[config.mk]
export PLATFORM = ihp-sg13g2
export DESIGN_NAME = spike_time_decoder_flat
export DESIGN_NICKNAME = d
export VERILOG_FILES = /design/src/rtl/spike_time_decoder_if.sv /design/src/rtl/spike_time_decoder.sv /design/src/flat_wrapper.sv
export SDC_FILE = /design/constraint.sdc
export NUM_CORES = 1
export LEC_CHECK = 0
export BUFFER_PORTS_ARGS = -buffer_cell sg13g2_buf_4
export CAP_MARGIN = 10
export CORE_MARGIN = 35
export CORE_UTILIZATION = 55
export DETAILED_ROUTE_END_ITERATION = 7
export PLACE_DENSITY = 0.92
export SYNTH_ARGS = -nofsm -noshare
export SYNTH_HDL_FRONTEND = slang
export SYNTH_SLANG_ARGS = --single-unit
export TNS_END_PERCENT = 1
[constraint.sdc]
create_clock -name clk -period 1 [get_ports clk]
set_input_delay 0.1 -clock clk [delete_from_list [all_inputs] [get_ports clk]]
set_output_delay 0.1 -clock clk [all_outputs]
set_load 0.01 [all_outputs]
[src/rtl/spike_time_decoder_if.sv]
// rtl/spike_time_decoder_if.sv - result port of the spike time decoder
// Carries the decoded time vector and spike mask with its valid/ready handshake.
interface spike_time_decoder_if #(
  parameter int N = 4,
  parameter int W = 4
);
  logic           out_valid;
  logic           out_ready;
  logic [N*W-1:0] times;
  logic [N-1:0]   spiked;

  modport master (output out_valid, output times, output spiked, input out_ready);
  modport slave  (input out_valid, input times, input spiked, output out_ready);
endinterface

[src/rtl/spike_time_decoder.sv]
// rtl/spike_time_decoder.sv - temporal lane to binary time-stamp decoder
// Measures each lane's first 1->0 fall inside a gamma window and offers the result.
module spike_time_decoder #(
  parameter int N          = 4,
  parameter int W          = 4,
  parameter bit EARLY_DONE = 1'b1
) (
  input  logic                    clk,
  input  logic                    rst_n,
  input  logic                    start,
  input  logic [N-1:0]            lines,
  output logic                    busy,
  spike_time_decoder_if.master    res
);

  typedef enum logic [1:0] {IDLE, WINDOW, DONE} state_t;

  localparam logic [W-1:0] T_MAX = {W{1'b1}};

  state_t         state;
  logic [W-1:0]   counter;
  logic [N*W-1:0] times_q;
  logic [N-1:0]   spiked_q;
  logic [N-1:0]   prev_q;
  logic           busy_q;
  logic           valid_q;

  logic [N-1:0]   capture;
  logic [N-1:0]   spiked_next;
  logic [N*W-1:0] times_next;
  logic           window_end;

  // Lanes still uncaptured when the window closes saturate to T_MAX.
  always_comb begin
    capture     = prev_q & ~lines & ~spiked_q;
    spiked_next = spiked_q | capture;
    window_end  = (counter == T_MAX) || (EARLY_DONE && (&spiked_next));
    times_next  = times_q;
    for (int i = 0; i < N; i++) begin
      if (capture[i]) begin
        times_next[i*W +: W] = counter;
      end else if (window_end && !spiked_next[i]) begin
        times_next[i*W +: W] = T_MAX;
      end
    end
  end

  always_ff @(posedge clk or negedge rst_n) begin
    if (!rst_n) begin
      state    <= IDLE;
      counter  <= '0;
      times_q  <= '0;
      spiked_q <= '0;
      prev_q   <= '1;
      busy_q   <= 1'b0;
      valid_q  <= 1'b0;
    end else begin
      case (state)
        IDLE: begin
          if (start) begin
            state    <= WINDOW;
            busy_q   <= 1'b1;
            counter  <= '0;
            times_q  <= '0;
            spiked_q <= '0;
            prev_q   <= '1;
          end
        end
        WINDOW: begin
          prev_q   <= lines;
          spiked_q <= spiked_next;
          times_q  <= times_next;
          if (window_end) begin
            state   <= DONE;
            valid_q <= 1'b1;
          end else begin
            counter <= counter + 1'b1;
          end
        end
        DONE: begin
          if (res.out_ready) begin
            state   <= IDLE;
            valid_q <= 1'b0;
            busy_q  <= 1'b0;
          end
        end
        default: state <= IDLE;
      endcase
    end
  end

  assign busy          = busy_q;
  assign res.out_valid = valid_q;
  assign res.times     = times_q;
  assign res.spiked    = spiked_q;

endmodule
[src/flat_wrapper.sv]
// flat-port wrapper written by rule: the top's interface ports become plain ports
module spike_time_decoder_flat 
#(
  parameter int N          = 4,
  parameter int W          = 4,
  parameter bit EARLY_DONE = 1'b1
)
  (clk, rst_n, start, lines, busy, res_out_valid, res_times, res_spiked, res_out_ready);
  spike_time_decoder_if #(.N(N), .W(W)) res_i ();
  input  logic clk;
  input  logic rst_n;
  input  logic start;
  input  logic [N-1:0] lines;
  output logic busy;
  output wire logic [$bits(res_i.out_valid)-1:0] res_out_valid;
  output wire logic [$bits(res_i.times)-1:0] res_times;
  output wire logic [$bits(res_i.spiked)-1:0] res_spiked;
  input wire logic [$bits(res_i.out_ready)-1:0] res_out_ready;
  assign res_out_valid = res_i.out_valid;
  assign res_times = res_i.times;
  assign res_spiked = res_i.spiked;
  assign res_i.out_ready = res_out_ready;
  spike_time_decoder #(.N(N), .W(W), .EARLY_DONE(EARLY_DONE)) u_core (.clk(clk), .rst_n(rst_n), .start(start), .lines(lines), .busy(busy), .res(res_i));
endmodule
==> qor.yml, run 1 <==
timing:
  period_needed_ns: 0.968
  finalSetupTns_ns: 0
  fin_worst_skew_ns: 0.00462
  slew_headroom_pct: 90.9
  setup_viol_count_final: 0
  holdWs_ns: 0.0484
  rsz0062_at_grt: "yes"
  maxSlewViolCount: 0
  fmax_mhz: 1030
  finalHoldViolations: 0
  fin_crit_sh_pct: 96.8
  drv_fanout: 0
  tightest_slew_ns: 0.228
final_layout:
  fin_area_um2: 3540
  drive_gt1_share_pct: 23.8
  utilization_pct: 72.2
  syn_to_final_growth_pct: 23.0
  finalNetCount: 241
  fin_cells: 231
  diodes: 0
  nFillCells: 222
pwr:
  p_int_uw: 3750
  clkPwrFrac_pct: 11.3
  worst_ir_drop_vdd_mv: 7.32
  p_comb_share_pct: 37.3
  power_density_nw_per_um2: 1500
  switching_power_uw: 1540
  switching_share_pct: 29.1
  power_frac_seq_pct: 51.4
  p_leak_uw: 0.112
routing:
  wl_per_cell_um: 26.9
  vias_per_cell: 6.41
  drc: 0
  wl_metal2_mm: 3.10
  top_layer: "Metal4"
  vias: 1481
  finalWirelength_mm: 6.22
  dr_wl_metal4_um: 384
  ant_nets: 0
  drt_first_pass_iters: 4
  wl_metal3_mm: 2.73
  drt-initial-drc-count: 110
placement:
  post_dp_cell_area_um2: 3350
  place_hpwl_mm: 4.89
  gp_congestion: 0.497
  dpl.cell_count: 219
  portBuffers: 29
worst_hold_path:
  hp-class: "input port to register"
  worstHoldStart: "lines[1]"
setup_path:
  critPathLaunch: "u_core.state[0]"
  criticalPathCategory: "register to register"
  cp.arrival_ns: 1.06
  cp_max_fo: 8
  cp-start-kind: "register"
  rr_startpoint: "u_core.state[0]"
  cp-end-kind: "register"
  crit_required_ns: 1.09
synthesis:
  syn_area_um2: 2880
  ys_seq_elements: 32
  synth_ff_type: "dfrbpq_1"
  syn_avg_cell_area_um2: 17.0
  ys_top_cells_by_area: "dfrbpq_1 (55%), o21ai_1 (9.1%), nand3_1 (5.0%)"
  synth_comb_area_leader: "simple AND/OR/NAND/NOR gates"
  yosysTopAreaCellShare_pct: 54.5
  synth_compound_area_share_pct: 14.7
  synth_top_area_cell: "dfrbpq_1"
  yosys.area_share.xor_xnor_pct: 0
  synth-simple-area-share_pct: 20.8
  syn_nets: 177
  synthMuxAreaShare_pct: 1.26
  yosysUniqueCellTypes: 24
  synthTopCellsByCount: "dfrbpq_1 (32), o21ai_1 (29), nand3_1 (16), nand2_1 (12), nor3_1 (12)"
  yosysWarnings: 1
  yosysMostFrequentCell: "dfrbpq_1"
  yosysSeqAreaShare_pct: 54.5
  syn_inst: 169
global_route:
  grt_pass1_vias: 1447
  grt_pass1_wl_mm: 9.36
  overflow: 0
  grt_antenna_before_repair: 0
  grt_max_degree: 9
  grt_usage_pct: 4.20
clock_tree:
  clkTransAtPathRegs_ns: 0.04
  numCtsBuffers: 9
  cts_buffer_depth: 2
  numClockSinks: 32
  clockRootBuffer: "buf_4"
  cts_tree: "built"
  h-tree-depth: 3
  clk_latency_ns: 0.21
floorplanning:
  io_pins: 30
  taps: 0
  die_y_um: 142
  fp.dieW_um: 142
  num_rows: 18
  fp.coreArea_um2: 4900
  initial_core_util_pct: 58.7
  die-area_um2: 20300
status:
  outcome: "finished clean"
flow_run:
  maxCapViolCount: 0
-- flip-flops by register name, indices dropped and copies added (netlist names) --
| signal | cells |
|---|---|
| u_core.counter | 4 |
| u_core.prev_q | 4 |
| u_core.res.spiked | 4 |
| u_core.res.times | 16 |
| u_core.state | 2 |
| u_core.res.out_valid | 1 |
| u_core.busy | 1 |
-- worst max-delay path, cell delays in order (launching register included) --
cell,delay [ns]
dfrbpq_1,0.19
buf_2,0.13
nor2b_1,0.12
o21ai_1,0.06
a21oi_1,0.17
nand2b_1,0.14
o21ai_1,0.05
-- metal layers --
metal	vias up	global-route usage (%)
Metal1	732	-
Metal2	669	10.3
Metal3	80	6.81
Metal4	0	0
Metal5	-	0
-- power by group through the flow --
stage               logic (µW)  clock network [µW]  registers [µW]
global route              2170                 667            2760
CTS                       1920                 621            2710
floorplan                 1090                   0            2770
detailed placement        1900                   0            2730
finish                    1970                 599            2720
global placement          1830                   0            2690
-- kinds of logic after synthesis --
logic type      after synthesis
buf+inv                      22
flops                        32
simple gates                 68
compound gates               45
mux                           2
-- placed cells by master, fill, tap and decap left out, drive strengths merged, types with 2 or more instances in the layout --
master and count:
buf 73, dfrbpq 32, o21ai 29, nand3 16, nand2 13, nor3 12, a21oi 12, inv 11
nand2b 8, nor2 6, or2 5, a22oi 3, nor2b 3, nand4 2, and2 2, mux2 2
-- through the flow --
step	power, µW	setup slack, ns
2_1_floorplan	3860	0.0487
3_3_place_gp	4510	0.0484
3_5_place_dp	4630	-0.0124
4_1_cts	5250	0.0128
5_1_grt	5600	-0.0213
6_report	5290	0.0315
-- final timing paths --
kind                                        endpoint  slack (ns)  depth (start not counted)
max in group asynchronous       u_core.res.times[13]        0.61                          2
worst max register to register  u_core.res.times[10]        0.03                          6
worst min register to register   u_core.res.times[3]        0.29                          2
worst min-delay path                u_core.prev_q[1]        0.05                          2
min in group asynchronous           u_core.prev_q[2]        0.10                          1
worst max-delay path            u_core.res.times[10]        0.03                          6
-- area by class of cell --
cell class                      instances  area [µm²]  area share, %
Multi-Input combinational cell        115        1060           30.1
Clock buffer                            9         131           3.69
Inverter                               11        59.9           1.69
Timing Repair Buffer                   64         708           20.0
Sequential cell                        32        1580           44.6
-- what timing repair did --
item,CTS,global route
pin swaps,1,7
hold buffers,0,0
resized for setup,1,11
setup endpoints to repair,11,18
setup buffers,1,2
hold endpoints to repair,0,0
No activity file was read; power rests on OpenSTA's default activity.
==> inputs of run 2 (changes only) <==
==> constraint.sdc (replaced) <==
create_clock -name clk -period 1 [get_ports clk]
set_input_delay 0.15 -clock clk [delete_from_list [all_inputs] [get_ports clk]]
set_output_delay 0.15 -clock clk [all_outputs]
set_load 0.01 [all_outputs]
==> run 2 against run 1 <==
Compared with the run above: the flow now finishes with violations (negative setup slack); non-clock buffer count is 1 lower; cell count is 0.43% lower; combinational power hardly changed; die area stayed put; largest cell class unchanged; critical endpoint is now u_core.counter[0].
==> qor.yml, run 2 (same netlist as run 1, synthesis figures left out) <==
status:
  outcome: "finished with violations"
  violations: "negative setup slack"
setup_path:
  cp_slowest_cell: "dfrbpq_1"
  timing.critical_path.buf_inv: 0
  criticalPathCategory: "register to register"
  cp_max_fo: 6
  critPathTopFamily: "compound AO/OA/AOI/OAI gates"
  cp-start-kind: "register"
  path_cells: "or2_1 -> a22oi_1 -> a21oi_2 -> a21o_1 -> o21ai_1"
  crit_path_max_incr_delay_ns: 0.18
  cp-end-kind: "register"
  crit_required_ns: 1.08
  cp.arrival_ns: 1.08
routing:
  wl_per_cell_um: 27.3
  ant_nets: 0
  drc: 0
  drt_first_pass_iters: 4
  drt-initial-drc-count: 157
  vias: 1484
  vias_per_cell: 6.45
  finalWirelength_mm: 6.28
pwr:
  p_comb_share_pct: 37.0
  power_density_nw_per_um2: 1510
  switching_power_uw: 1570
  clkPwrFrac_pct: 11.6
  p_leak_uw: 0.112
  worst_ir_drop_vdd_mv: 15.3
  p_int_uw: 3750
  power_frac_seq_pct: 51.4
  switching_share_pct: 29.5
timing:
  setup_viol_count_final: 1
  fin_worst_skew_ns: 0.00304
  drv_fanout: 0
  maxSlewViolCount: 0
  fmax_mhz: 998
  finalHoldViolations: 0
  finalSetupTns_ns: -0.00187
  rsz0062_at_grt: "yes"
  slew_headroom_pct: 90.4
  setup_slack_ns: -0.00187
  fin_crit_sh_pct: 100
  tightest_slew_ns: 0.240
  period_needed_ns: 1.00
final_layout:
  diodes: 0
  finalNetCount: 240
  utilization_pct: 72.0
  layout_commonest_cell: "buf_4"
  syn_to_final_growth_pct: 22.6
  final_cell_mix: "buf_4 (38), o21ai_1 (29), dfrbpq_1 (25), buf_1 (23), nand3_1 (16)"
  nFillCells: 211
  largest_reg_flops: 16
  drive_gt1_share_pct: 27.0
floorplanning:
  io_pins: 30
  fp.dieW_um: 142
  num_rows: 18
  die-area_um2: 20300
  fp.coreArea_um2: 4900
  initial_core_util_pct: 58.7
  taps: 0
  die_y_um: 142
global_route:
  grt_antenna_before_repair: 0
  grt_max_degree: 9
  grt_usage_pct: 4.19
  overflow: 0
  grt_pass1_vias: 1404
  grt_pass1_wl_mm: 9.46
clock_tree:
  cts_tree: "built"
  clkTransAtPathRegs_ns: 0.04
  ctsHoldBuffers: 0
  h-tree-depth: 3
  cts_buffer_depth: 2
  numCtsBuffers: 9
  clk_latency_ns: 0.21
  numClockSinks: 32
  clockRootBuffer: "buf_4"
flow_run:
  maxCapViolCount: 0
placement:
  portBuffers: 29
  gp_congestion: 0.497
  place_hpwl_mm: 5.05
worst_hold_path:
  hp-class: "input port to register"
run 2: area by class of cell:
cell class / count / area (µm²) / area share, %
Clock buffer: 9 / 131 / 3.70
Inverter: 11 / 59.9 / 1.70
Multi-Input combinational cell: 115 / 1070 / 30.3
Sequential cell: 32 / 1580 / 44.8
Timing Repair Buffer: 63 / 688 / 19.5
run 2: per-layer routing:
metal   global-route usage [%]  vias to the layer above  wire, µm
Metal1                       -                      727         -
Metal2                    10.9                      697      3310
Metal3                    6.37                       60      2660
Metal4                       0                        0       308
Metal5                       0                        -         0
run 2: repair_timing:
item                                    in CTS  in global routing
endpoints found under the setup margin       5                 18
pin swaps                                    1                 10
endpoints found under the hold margin        0                  0
resized for setup                            1                 14
setup buffers                                1                  3
run 2: worst register-to-register path: cells and delay by family (launching register included):
family / cells / stage delay, ns
AOI/OAI and AO/OA: 4 / 0.58
DFF: 1 / 0.18
and+or+nand+nor: 1 / 0.12
run 2: power groups by stage:
| stage | Clock (µW) | Combinational (µW) | Sequential (µW) |
|---|---|---|---|
| global placement | 0 | 1790 | 2700 |
| CTS | 627 | 1910 | 2710 |
| finish | 618 | 1970 | 2730 |
| global route | 669 | 2150 | 2770 |
| floorplan | 0 | 1090 | 2770 |
| detailed placement | 0 | 1890 | 2720 |
run 2: through the flow:
stage	setup WS (ns)	power (µW)	hold slack, ns	std cells	area, µm²
2_1_floorplan	0.0487	3860	0.231	169	2880
3_3_place_gp	0.0115	4480	0.272	217	3330
3_5_place_dp	-0.0434	4620	0.277	217	3330
4_1_cts	0.00291	5240	0.0939	227	3470
5_1_grt	-0.0542	5590	0.0879	230	3530
6_report	-0.00187	5320	0.0997	230	3530
run 2: worst paths after layout:
path | from | end | slack [ns] | cells past startpoint
max | u_core.prev_q[1] | u_core.counter[0] | -0.002 | 5
min | lines[3] | u_core.prev_q[3] | 0.1 | 2
max reg2reg | u_core.prev_q[1] | u_core.counter[0] | -0.002 | 5
min reg2reg | u_core.prev_q[1] | u_core.prev_q[1] | 0.29 | 2
max in group asynchronous | rst_n | u_core.res.times[15] | 0.55 | 2
min in group asynchronous | rst_n | u_core.prev_q[2] | 0.15 | 1
==> inputs of run 3 (changes only) <==
--- a/config.mk
+++ b/config.mk
@@ -7,8 +7,8 @@
 export LEC_CHECK = 0
 export BUFFER_PORTS_ARGS = -buffer_cell sg13g2_buf_4
 export CAP_MARGIN = 10
-export CORE_MARGIN = 35
 export CORE_UTILIZATION = 55
+export CTS_CLUSTER_DIAMETER = 30
 export DETAILED_ROUTE_END_ITERATION = 7
 export PLACE_DENSITY = 0.92
 export SYNTH_ARGS = -nofsm -noshare
==> run 3 against run 2 <==
Compared with the run above: fmax rose by 4.5%; wire length fell by 13%; worst hold slack got worse by 0.0054 ns; clock-buffer cell count did not move; cell count fell by 0.87%; core utilization fell by 0.30 points; critical path type unchanged; critical endpoint unchanged; sequential power barely moved; the run now ends clean; largest power group unchanged; clock power fell by 2%.
==> qor.yml, run 3 (same netlist as run 1, synthesis figures left out) <==
routing:
  wl_per_cell_um: 23.9
  finalWirelength_mm: 5.45
  vias_per_cell: 6.29
  wl_metal2_mm: 2.89
  vias: 1434
  drt_first_pass_iters: 4
  wl_metal3_mm: 2.35
  ant_nets: 0
  drc: 0
  dr_wl_metal4_um: 206
  drt-initial-drc-count: 110
timing:
  fin_crit_sh_pct: 95.8
  finalHoldViolations: 0
  tightest_slew_ns: 0.239
  drv_fanout: 0
  setup_viol_count_final: 0
  maxSlewViolCount: 0
  fmax_mhz: 1040
  rsz0062_at_grt: "yes"
  holdWs_ns: 0.0942
  period_needed_ns: 0.958
  fin_worst_skew_ns: 0.00359
  slew_headroom_pct: 90.5
  finalSetupTns_ns: 0
clock_tree:
  clockRootBuffer: "buf_4"
  ctsHoldBuffers: 0
  numClockSinks: 32
  numCtsBuffers: 9
  cts_buffer_depth: 2
  h-tree-depth: 3
  clk_latency_ns: 0.22
  cts_tree: "built"
  clkTransAtPathRegs_ns: 0.04
floorplanning:
  initial_core_util_pct: 58.7
  fp.coreArea_um2: 4900
  fp.dieW_um: 107
  num_rows: 18
  io_pins: 30
  taps: 0
  die_y_um: 107
  die-area_um2: 11500
final_layout:
  drive_gt1_share_pct: 24.6
  syn_to_final_growth_pct: 22.1
  largest_reg_flops: 16
  diodes: 0
  finalNetCount: 238
  layout_commonest_cell: "buf_4"
  final_cell_mix: "buf_4 (40), o21ai_1 (29), dfrbpq_1 (27), buf_1 (25), nand3_1 (16)"
  fin_cells: 228
  nFillCells: 218
worst_hold_path:
  hp-class: "input port to register"
setup_path:
  criticalPathCategory: "register to register"
  cp-end-kind: "register"
  cp.arrival_ns: 1.05
  crit_required_ns: 1.09
  cp-start-kind: "register"
  cp_max_fo: 6
global_route:
  grt_pass1_vias: 1398
  grt_antenna_before_repair: 0
  grt_max_degree: 9
  grt_usage_pct: 7.19
  grt_pass1_wl_mm: 8.85
  overflow: 0
pwr:
  p_leak_uw: 0.114
  worst_ir_drop_vdd_mv: 7.29
  power_density_nw_per_um2: 1490
placement:
  place_hpwl_mm: 4.26
  dpl.cell_count: 216
  portBuffers: 29
  gp_congestion: 0.492
status:
  outcome: "finished clean"
flow_run:
  maxCapViolCount: 0
run 3: changes by cell type in the layout (fill, tap and decap cells not counted):
cell and change:
dfrbpq_2 -2, buf_4 +2, buf_2 -6, buf_1 +2, dfrbpq_1 +2
run 3: worst paths after layout:
path / from / to / slack (ns) / cells past startpoint
min in group asynchronous: rst_n / u_core.counter[3] / 0.14 / 1
max reg2reg: u_core.prev_q[3] / u_core.counter[0] / 0.04 / 5
max: u_core.prev_q[3] / u_core.counter[0] / 0.04 / 5
min: lines[3] / u_core.prev_q[3] / 0.09 / 2
max in group asynchronous: rst_n / u_core.res.times[15] / 0.55 / 2
min reg2reg: u_core.res.times[7] / u_core.res.times[7] / 0.29 / 2
run 3: area by class of cell:
class | count | area, µm² | area share [%]
repair buffers | 61 | 677 | 19.3
flip-flops and latches | 32 | 1580 | 44.9
clock buffers | 9 | 131 | 3.72
inverters | 11 | 59.9 | 1.70
multi-input cells | 115 | 1070 | 30.4
run 3: report_power, final:
part	internal [µW]	switching (µW)	total, µW
Clock	328	278	606
Combinational	899	983	1880
Sequential	2500	233	2740
run 3: routing by layer:
layer / track usage, % / vias to the layer above / share of wire, %
Metal1: - / 724 / -
Metal2: 18.7 / 656 / 53
Metal3: 11.0 / 54 / 43
Metal4: 0 / 0 / 3.8
Metal5: 0 / - / 0
run 3: repair_timing:
action                     CTS  global route
setup endpoints to repair    5            18
pin swaps                    1             6
setup buffers                1             3
resized for setup            1            10
hold endpoints to repair     0             0
run 3: critical path, stage by stage, from the launching register on:
cell,delay [ns]
dfrbpq_1,0.18
or2_2,0.13
a22oi_1,0.15
a21oi_2,0.14
a21o_1,0.15
o21ai_1,0.08
run 3: stage by stage:
step / setup slack, ns / power [µW] / util, % / cell area [µm²]
after floorplan: 0.0487 / 3860 / - / 2880
after global placement: 0.0249 / 4450 / 67.8 / 3320
after detailed placement: -0.0234 / 4550 / 67.8 / 3320
after CTS: 0.00569 / 5180 / 70.7 / 3460
after global routing: -0.0337 / 5550 / 71.7 / 3510
final: 0.0417 / 5230 / 71.7 / 3510
